==> src/rtl/pmem_arbiter.sv <==
// rtl/pmem_arbiter.sv - shares one physical-memory line port between the I-cache and D-cache miss paths
// Optional registered response path (extra RESP_x cycle, latched rdata): define ARB_RDATA_REG_EN.
module pmem_arbiter #(
  parameter int ADDR_WIDTH   = 16,
  parameter int LINE_WIDTH   = 128,
  parameter int STARVE_LIMIT = 4
) (
  input  logic                  clk,
  input  logic                  rst,
  input  logic                  i_pmem_read,
  input  logic [ADDR_WIDTH-1:0] i_pmem_addr,
  output logic [LINE_WIDTH-1:0] i_pmem_rdata,
  output logic                  i_pmem_resp,
  input  logic                  d_pmem_read,
  input  logic                  d_pmem_write,
  input  logic [ADDR_WIDTH-1:0] d_pmem_addr,
  input  logic [LINE_WIDTH-1:0] d_pmem_wdata,
  output logic [LINE_WIDTH-1:0] d_pmem_rdata,
  output logic                  d_pmem_resp,
  output logic                  pmem_read,
  output logic                  pmem_write,
  output logic [ADDR_WIDTH-1:0] pmem_addr,
  output logic [LINE_WIDTH-1:0] pmem_wdata,
  input  logic [LINE_WIDTH-1:0] pmem_rdata,
  input  logic                  pmem_resp
);

  localparam int CW = $clog2(STARVE_LIMIT + 1);

`ifdef ARB_RDATA_REG_EN
  typedef enum logic [2:0] {IDLE, SERVE_I, SERVE_D, RESP_I, RESP_D} state_t;
`else
  typedef enum logic [1:0] {IDLE, SERVE_I, SERVE_D} state_t;
`endif

  state_t        r_state;
  state_t        w_next;
  logic [CW-1:0] r_starve;
  logic [CW-1:0] w_starve_next;
  logic          w_i_req;
  logic          w_d_req;
  logic          w_force_i;

  assign w_i_req   = i_pmem_read;
  assign w_d_req   = d_pmem_read | d_pmem_write;
  // D normally wins ties; once it has won STARVE_LIMIT contended grants in a row, I goes next.
  assign w_force_i = w_i_req && (r_starve == CW'(STARVE_LIMIT));

  always_ff @(posedge clk or posedge rst) begin
    if (rst) begin
      r_state  <= IDLE;
      r_starve <= '0;
    end else begin
      r_state  <= w_next;
      r_starve <= w_starve_next;
    end
  end

`ifdef ARB_RDATA_REG_EN
  logic [LINE_WIDTH-1:0] r_rdata;

  always_ff @(posedge clk or posedge rst) begin
    if (rst) begin
      r_rdata <= '0;
    end else if (pmem_resp && (r_state == SERVE_I || r_state == SERVE_D)) begin
      r_rdata <= pmem_rdata;
    end
  end
`endif

  always_comb begin
    w_next        = r_state;
    w_starve_next = r_starve;
    pmem_read     = 1'b0;
    pmem_write    = 1'b0;
    pmem_addr     = '0;
    pmem_wdata    = '0;
    i_pmem_resp   = 1'b0;
    d_pmem_resp   = 1'b0;
    i_pmem_rdata  = '0;
    d_pmem_rdata  = '0;
    case (r_state)
      IDLE: begin
        if (w_d_req && !w_force_i) begin
          w_next = SERVE_D;
          if (w_i_req && r_starve != CW'(STARVE_LIMIT)) begin
            w_starve_next = r_starve + 1'b1;
          end
        end else if (w_i_req) begin
          w_next        = SERVE_I;
          w_starve_next = '0;
        end
      end
      SERVE_I: begin
        pmem_read = 1'b1;
        pmem_addr = i_pmem_addr;
        if (pmem_resp) begin
`ifdef ARB_RDATA_REG_EN
          w_next = RESP_I;
`else
          i_pmem_resp  = 1'b1;
          i_pmem_rdata = pmem_rdata;
          w_next       = IDLE;
`endif
        end
      end
      SERVE_D: begin
        // A writeback takes precedence if the D-cache raises read and write together.
        pmem_read  = d_pmem_read & ~d_pmem_write;
        pmem_write = d_pmem_write;
        pmem_addr  = d_pmem_addr;
        pmem_wdata = d_pmem_wdata;
        if (pmem_resp) begin
`ifdef ARB_RDATA_REG_EN
          w_next = RESP_D;
`else
          d_pmem_resp  = 1'b1;
          d_pmem_rdata = pmem_rdata;
          w_next       = IDLE;
`endif
        end
      end
`ifdef ARB_RDATA_REG_EN
      RESP_I: begin
        i_pmem_resp  = 1'b1;
        i_pmem_rdata = r_rdata;
        w_next       = IDLE;
      end
      RESP_D: begin
        d_pmem_resp  = 1'b1;
        d_pmem_rdata = r_rdata;
        w_next       = IDLE;
      end
`endif
      default: w_next = IDLE;
    endcase
  end

endmodule
==> config.mk <==
export PLATFORM = ihp-sg13g2
export DESIGN_NAME = pmem_arbiter
export DESIGN_NICKNAME = d
export VERILOG_FILES = /design/src/rtl/pmem_arbiter.sv
export SDC_FILE = /design/constraint.sdc
export NUM_CORES = 1
export LEC_CHECK = 0
export BUFFER_PORTS_ARGS = -buffer_cell sg13g2_buf_2
export CAP_MARGIN = 10
export CORE_AREA = 25 25 213 216
export CTS_CLUSTER_DIAMETER = 30
export DETAILED_ROUTE_END_ITERATION = 6
export DIE_AREA = 0 0 238 241
export PLACE_DENSITY = 0.52
export REMOVE_ABC_BUFFERS = 1
export SYNTH_ARGS = -nofsm -noshare
export SYNTH_HDL_FRONTEND = slang
export SYNTH_SLANG_ARGS = --single-unit
==> constraint.sdc <==
create_clock -name clk -period 1.05 [get_ports clk]
set_input_delay 0.0525 -clock clk [delete_from_list [all_inputs] [get_ports clk]]
set_output_delay 0.0525 -clock clk [all_outputs]
set_load 0.05 [all_outputs]
==> ihp-sg13g2_excerpts/config.mk <==
# From ihp-sg13g2/config.mk (excerpt)
# A value set with ?= is a default, which the design's own settings replace.
export DONT_USE_CELLS += \
sg13g2_lgcp_1 \
sg13g2_sighold \
sg13g2_slgcp_1 \
sg13g2_dfrbp_2
export IO_PLACER_V ?= Metal2
export IO_PLACER_H ?= Metal3
export MIN_ROUTING_LAYER    ?= Metal2
export MAX_ROUTING_LAYER    ?= Metal5
==> ihp-sg13g2_excerpts/tech.lef <==
# From ihp-sg13g2/lef/sg13g2_tech.lef (excerpt)
LAYER Metal1
  TYPE ROUTING ;
  DIRECTION HORIZONTAL ;
  PITCH 0.42 ;
  WIDTH 0.16 ;
END Metal1
LAYER Metal2
  TYPE ROUTING ;
  DIRECTION VERTICAL ;
  PITCH 0.48 ;
  WIDTH 0.20 ;
END Metal2
LAYER Metal3
  TYPE ROUTING ;
  DIRECTION HORIZONTAL ;
  PITCH 0.42 ;
  WIDTH 0.20 ;
END Metal3
LAYER Metal4
  TYPE ROUTING ;
  DIRECTION VERTICAL ;
  PITCH 0.48 ;
  WIDTH 0.20 ;
END Metal4
LAYER Metal5
  TYPE ROUTING ;
  DIRECTION HORIZONTAL ;
  PITCH 0.42 ;
  WIDTH 0.20 ;
END Metal5
# From ihp-sg13g2/lef/sg13g2_stdcell.lef (excerpt)
SITE CoreSite
  CLASS CORE ;
  SIZE 0.48 BY 3.78 ;
END CoreSite
==> ihp-sg13g2_excerpts/setRC.tcl <==
# From ihp-sg13g2/setRC.tcl (excerpt)
# Resistance in kohm and capacitance in pF, per um of wire. Final timing uses extracted values instead.
set_layer_rc -layer Metal2 -resistance 2.53519E-03 -capacitance 1.69121E-04
set_layer_rc -layer Metal3 -resistance 1.54329E-03 -capacitance 1.82832E-04
set_layer_rc -layer Metal4 -resistance 6.31424E-04 -capacitance 1.66454E-04
set_layer_rc -layer Metal5 -resistance 6.84051E-04 -capacitance 8.57431E-05
set_wire_rc -signal -resistance 2.07259E-03 -capacitance 1.73072E-04
set_wire_rc -clock -resistance 2.48603E-03 -capacitance 1.44812E-04
==> ihp-sg13g2_excerpts/cells.lib <==
/* Parts of the Liberty data used for synthesis and timing (excerpt, values as in the source). It
   holds, for a selection of cell families, the type with the most total area after synthesis. Some
   cells of the worst setup path after synthesis are included. Delay tables are given for some arcs
   of that path. Everything else is left out. */
/* ihp-sg13g2/lib/sg13g2_stdcell_typ_1p20V_25C.lib */
library (sg13g2_stdcell_typ_1p20V_25C) {
  delay_model : table_lookup;
  capacitive_load_unit (1,pf);
  leakage_power_unit : "1pW";
  time_unit : "1ns";
  voltage_unit : "1V";
  input_threshold_pct_fall : 50;
  input_threshold_pct_rise : 50;
  nom_temperature : 25;
  nom_voltage : 1.2;
  output_threshold_pct_fall : 50;
  output_threshold_pct_rise : 50;
  slew_lower_threshold_pct_fall : 20;
  slew_lower_threshold_pct_rise : 20;
  slew_upper_threshold_pct_fall : 80;
  slew_upper_threshold_pct_rise : 80;
  operating_conditions (sg13g2_stdcell_typ_1p20V_25C) {
    process : 1;
    temperature : 25;
    voltage : 1.2;
  }
  lu_table_template (TIMING_DELAY_7x7ds1) {
    variable_1 : input_net_transition;
    variable_2 : total_output_net_capacitance;
  }
  cell (sg13g2_and2_1) {
    area : 9.072;
    cell_leakage_power : 137.61;
    pin (X) {
      direction : "output";
      function : "(A*B)";
      timing () {
        related_pin : "B";
        timing_sense : positive_unate;
        timing_type : combinational;
        cell_rise (TIMING_DELAY_7x7ds1) {
          index_1 ("0.0186, 0.0966, 0.174, 0.3294, 0.6408, 1.263, 2.5074");
          index_2 ("0.001, 0.0234, 0.039, 0.0648, 0.108, 0.18, 0.3");
          values ( \
            "0.0708644, 0.139707, 0.183297, 0.254913, 0.374553, 0.573992, 0.906072", \
            "0.101782, 0.171414, 0.21506, 0.286705, 0.406499, 0.60576, 0.938076", \
            "0.12286, 0.19369, 0.237393, 0.309169, 0.428788, 0.628273, 0.960245", \
            "0.153264, 0.226618, 0.270243, 0.341977, 0.461873, 0.661303, 0.993491", \
            "0.194895, 0.275986, 0.319144, 0.390797, 0.510158, 0.709518, 1.04161", \
            "0.249501, 0.343695, 0.388548, 0.460117, 0.57928, 0.778562, 1.11102", \
            "0.321032, 0.436225, 0.485923, 0.559083, 0.679413, 0.879465, 1.2122" \
          );
        }
      }
    }
    pin (A) {
      direction : "input";
      capacitance : 0.00254256;
    }
    pin (B) {
      direction : "input";
      capacitance : 0.00253612;
    }
  }
  cell (sg13g2_buf_16) {
    area : 45.36;
    cell_leakage_power : 1385.39;
    pin (X) {
      direction : "output";
      function : "A";
    }
    pin (A) {
      direction : "input";
      capacitance : 0.0170499;
    }
  }
  cell (sg13g2_buf_8) {
    area : 23.5872;
    pin (X) {
      direction : "output";
      function : "A";
      timing () {
        related_pin : "A";
        timing_sense : positive_unate;
        timing_type : combinational;
        cell_rise (TIMING_DELAY_7x7ds1) {
          index_1 ("0.0186, 0.0966, 0.174, 0.3294, 0.6408, 1.263, 2.5074");
          index_2 ("0.001, 0.1872, 0.312, 0.5184, 0.864, 1.44, 2.4");
          values ( \
            "0.0558704, 0.128711, 0.172578, 0.244419, 0.365035, 0.565099, 0.898737", \
            "0.0936785, 0.167695, 0.211413, 0.283443, 0.403843, 0.604508, 0.938082", \
            "0.118276, 0.194256, 0.23788, 0.309986, 0.430223, 0.630608, 0.964049", \
            "0.153844, 0.234287, 0.277558, 0.348997, 0.468887, 0.668695, 1.00243", \
            "0.202884, 0.292883, 0.335451, 0.406911, 0.526009, 0.725633, 1.05896", \
            "0.269509, 0.377137, 0.419155, 0.489546, 0.608051, 0.806617, 1.13888", \
            "0.359444, 0.487487, 0.536873, 0.606497, 0.725066, 0.923544, 1.25452" \
          );
        }
      }
    }
    pin (A) {
      direction : "input";
      capacitance : 0.00856578;
    }
  }
  cell (sg13g2_dfrbpq_1) {
    area : 48.9888;
    cell_leakage_power : 510.516;
    pin (Q) {
      direction : "output";
      function : "IQ";
      timing () {
        related_pin : "CLK";
        timing_sense : non_unate;
        timing_type : rising_edge;
        cell_rise (TIMING_DELAY_7x7ds1) {
          index_1 ("0.0186, 0.0966, 0.174, 0.3294, 0.6408, 1.263, 2.5074");
          index_2 ("0.001, 0.0234, 0.039, 0.0648, 0.108, 0.18, 0.3");
          values ( \
            "0.156312, 0.221556, 0.264872, 0.336742, 0.456284, 0.655461, 0.98727", \
            "0.193883, 0.259702, 0.303134, 0.374646, 0.494267, 0.693571, 1.02603", \
            "0.219552, 0.28525, 0.328671, 0.400172, 0.519756, 0.718981, 1.05283", \
            "0.258003, 0.323679, 0.367198, 0.438686, 0.558207, 0.75734, 1.0894", \
            "0.313349, 0.378983, 0.422406, 0.494019, 0.613563, 0.812697, 1.14462", \
            "0.389671, 0.455303, 0.498808, 0.570266, 0.689911, 0.889149, 1.22102", \
            "0.492522, 0.55849, 0.601935, 0.673454, 0.793027, 0.992345, 1.32417" \
          );
        }
      }
    }
    pin (CLK) {
      direction : "input";
      capacitance : 0.00276968;
    }
    pin (D) {
      direction : "input";
      capacitance : 0.00141962;
    }
    pin (RESET_B) {
      direction : "input";
      capacitance : 0.00508666;
    }
    ff (IQ,IQN) {
      clear : "RESET_B'";
      clocked_on : "CLK";
      next_state : "D";
    }
  }
}
* Use of the excerpt's cells after synthesis
** Instances and area
- and2_1 :: number 388, area of all instances 3519.9 µm²
- buf_16 :: number 11, area of all instances 499.0 µm²
- buf_8 :: number 17, area of all instances 401.0 µm²
- dfrbpq_1 :: number 5, area of all instances 244.9 µm²
- types not in the excerpt (18) :: number 83, area of all instances 734.2 µm²
- total :: number 504, area of all instances 5399.0 µm²

* Worst setup path after synthesis, arc by arc
OpenSTA, ideal clock, no wires.
** Start of the path
- Path kind :: reg-to-output
- Clock arrival at the launching flip-flop :: 0.0000 ns
** Arc by arc
- dfrbpq_1 :: timing arc CLK -> Q, edge in and out rise -> rise, input transition 0.0000 ns, load capacitance 0.0177 pF, cell delay 0.1959 ns, output arrival 0.1959 ns
- nor2b_2 :: timing arc B_N -> Y, edge in and out rise -> rise, input transition 0.0813 ns, load capacitance 0.0087 pF, cell delay 0.1319 ns, output arrival 0.3278 ns
- buf_8 :: timing arc A -> X, edge in and out rise -> rise, input transition 0.0615 ns, load capacitance 0.0238 pF, cell delay 0.0857 ns, output arrival 0.4135 ns
- and2_1 :: timing arc B -> X, edge in and out rise -> rise, input transition 0.0273 ns, load capacitance 0.0087 pF, cell delay 0.0980 ns, output arrival 0.5115 ns
- buf_8 :: timing arc A -> X, edge in and out rise -> rise, input transition 0.0486 ns, load capacitance 0.0299 pF, cell delay 0.0818 ns, output arrival 0.5933 ns
- buf_16 :: timing arc A -> X, edge in and out rise -> rise, input transition 0.0296 ns, load capacitance 0.1734 pF, cell delay 0.0955 ns, output arrival 0.6888 ns
- buf_16 :: timing arc A -> X, edge in and out rise -> rise, input transition 0.0568 ns, load capacitance 0.0259 pF, cell delay 0.0794 ns, output arrival 0.7682 ns
- and2_1 :: timing arc B -> X, edge in and out rise -> rise, input transition 0.0222 ns, load capacitance 0.0500 pF, cell delay 0.2153 ns, output arrival 0.9835 ns
** End of the path
- Arrival time :: 0.9835 ns
- Data required time :: 0.9975 ns
- Slack :: 0.0140 ns

==> qor.txt <==
Status = finished with violations
Failing checks = setup timing
WL per Instance = 48.5 um
ANT cells = 0
Power per cell area = 963 nW/um2
R2r setup slk = 0.15 ns
Synth top cells by count = 388 x and2_1, 19 x inv_1, 18 x buf_2, 17 x buf_8, 16 x a22oi_1
WHS = 0.120 ns
Detail Placement HPWL = 47500 um
Multiplexer share of the synthesized area = 0.336%
Die Ht = 241 um
Worst Skew = 0.000801 ns
Tapcells = 0
Total Wirelength = 61100 um
First-pass GRT wire length = 73300 um
Post-DRT Antenna Nets = 0
Placed cell area = 11800 um2
Final Slew Violations = 0
Sequential cell area fraction in the yosys report = 4.54%
Cts bufs inserted = 3
Worst Slack Setup Final = -0.0928 ns
Arrival time worst endpoint = 1.09 ns
Via count = 6855
Inst Count DP = 1245
Most frequent cell after synthesis = and2_1
Mean cell area of the mapped netlist = 10.7 um2
Buffers on Ports = 697
Largest net degree at the start of global routing = 9
GPL Wtd Cong = 0.705
Later-pin clock latency in the skew report = 0.12 ns
Share of the cycle needed by the critical path after routing = 109%
Global route total overflow = 0
Post-layout nets = 1557
Cell count after synthesis = 504
Clock Tree Buf Depth = 2
Final Non-Filler Cells = 1262
Post-synthesis compound-gate area fraction = 4.56%
Min-delay worst type = in -> reg
Ys Warns = 1
Clock sink total = 5
Critical Path Sink Type = output pin
Fill cells = 1821
Synthesized area = 5400 um2
Final Hold Viols = 0
CTS root buf = buf_8
Overall Global Routing Usage = 12.3%
Ports = 698
Period minus WS final = 1.14 ns
Post-synthesis xor/xnor area fraction = 0%
Max cap viols = 0
Syn-to-layout area delta = 255%
Largest family of logic cells by synthesized area = simple AND/OR/NAND/NOR gates
Initial DRC Count = 612
Worst VDD drop = 35.5 mV
Fin Setup TNS = -6.96 ns
Max Freq = 875 MHz
P_leak = 1410 nW
TritonCTS clock tree = done
Tightest Pin Transition = 0.154 ns
Synth area leader = and2_1
Via-to-Cell Ratio = 5.43
Library cells used by synthesis = 22
Clock slew at reported path FFs = 0.02 ns
WP data required = 1.00 ns
Max-fanout violation count = 0
Critical Path Start Type = register
Max Fanout on Critical Path = 8
Synth top area share = 65.2%
Initial antenna violation count = 0
Synth top area cells = and2_1 65%, buf_16 9.2%, buf_8 7.4%
# rows = 50
RSZ-0062 raised after global routing = yes
Initial Utilization = 15.3%
H-Tree Depth = 1
Final cell area excluding filler cells = 19200 um2
Die area = 57400 um2
#FFs+latches synth = 5
Setup-failing EPs final = 227
Most used DFF post-synth = dfrbpq_1
Fraction of layout cells with a size suffix above 1 = 68.8%
Relative slew slack = 93.8%
DR DRC count = 0
Die Wd = 238 um
Core area = 35400 um2
Hold-fix buffers, CTS = 0
Crit Path Class = reg -> out
Simple-gate portion of the synthesized area = 68.4%
Vias in the first global route = 6790
First drt pass iteration count = 4
Final total power = 18.5 mW
## through the flow
| step | worst slack (ns) | util, % |
|---|---|---|
| 3_3_place_gp | -0.0450 | 33.2 |
| 3_5_place_dp | -0.376 | 33.3 |
| 2_1_floorplan | -2.24 | - |
| 4_1_cts | -0.0881 | 47.4 |
| 5_1_grt | -0.159 | 54.2 |
| 6_report | -0.0928 | 54.2 |
## final timing paths
| kind | startpoint | endpoint | depth (start not counted) |
|---|---|---|---|
| setup / recovery | r_state[1] | d_pmem_rdata[99] | 8 |
| hold / removal | pmem_resp | r_state[0] | 2 |
| setup reg to reg | r_state[1] | r_starve[2] | 6 |
| hold reg to reg | r_starve[2] | r_starve[2] | 2 |
| max in group asynchronous | rst | r_starve[2] | 2 |
| min in group asynchronous | rst | r_state[1] | 2 |
## sequential cells by signal (all words and copies together), names as in the netlist
| name | cells |
|---|---|
| r_state | 2 |
| r_starve | 3 |
## layer usage
metal	wire length [um]	part of all wire (%)	vias up	GRT usage (%)
Metal1	-	-	3029	-
Metal2	32800	54	3482	31.0
Metal3	24700	40	328	18.7
Metal4	3370	5.5	16	0.847
Metal5	252	0.41	-	0.137
## repair_timing
item	4_1_cts	5_1_grt
endpoints found under the setup margin	398	394
resized for setup	676	319
cloned	0	0
pin swaps	108	112
setup buffers	5	11
## cell usage in the layout (no fill, tap or decap), types with 3 or more instances in the layout
| cell type | count |
|---|---|
| buf_4 | 39 |
| a22oi_1 | 16 |
| buf_2 | 307 |
| buf_8 | 400 |
| o21ai_1 | 5 |
| nand2_1 | 3 |
| and2_2 | 77 |
| nand2b_1 | 3 |
| and2_1 | 311 |
| buf_1 | 21 |
| inv_1 | 19 |
| nor2_1 | 4 |
| buf_16 | 39 |
| dfrbpq_1 | 3 |
## critical path: stages, from the launching register on
cell and delay, ns:
dfrbpq_2 0.18, nor2b_2 0.10, and2_2 0.14, buf_16 0.10
buf_16 0.08, buf_16 0.07, buf_16 0.06, and2_1 0.11
buf_8 0.11
## cell type report
cell class	count	area (um2)	area share, %
clock buffers	3	70.8	0.369
clock inverters	1	5.44	0.0284
inverters	19	105	0.549
multi-input cells	431	4100	21.4
flip-flops and latches	5	249	1.30
repair buffers	803	14600	76.4
## report_power, final
group	total (mW)	internal (mW)	switching, mW
clock network	0.276	0.212	0.0632
logic	17.8	8.96	8.81
registers	0.414	0.374	0.0400
## cells by family (layout without fill, tap and decap cells)
kind of cell | count (synthesis) | in the layout
multiplexers | 1 | 1
AO/OA/AOI/OAI | 23 | 23
buffers and inverters | 68 | 826
flip-flops | 5 | 5
AND/OR/NAND/NOR | 407 | 407
(Power assumes the default switching activity.)
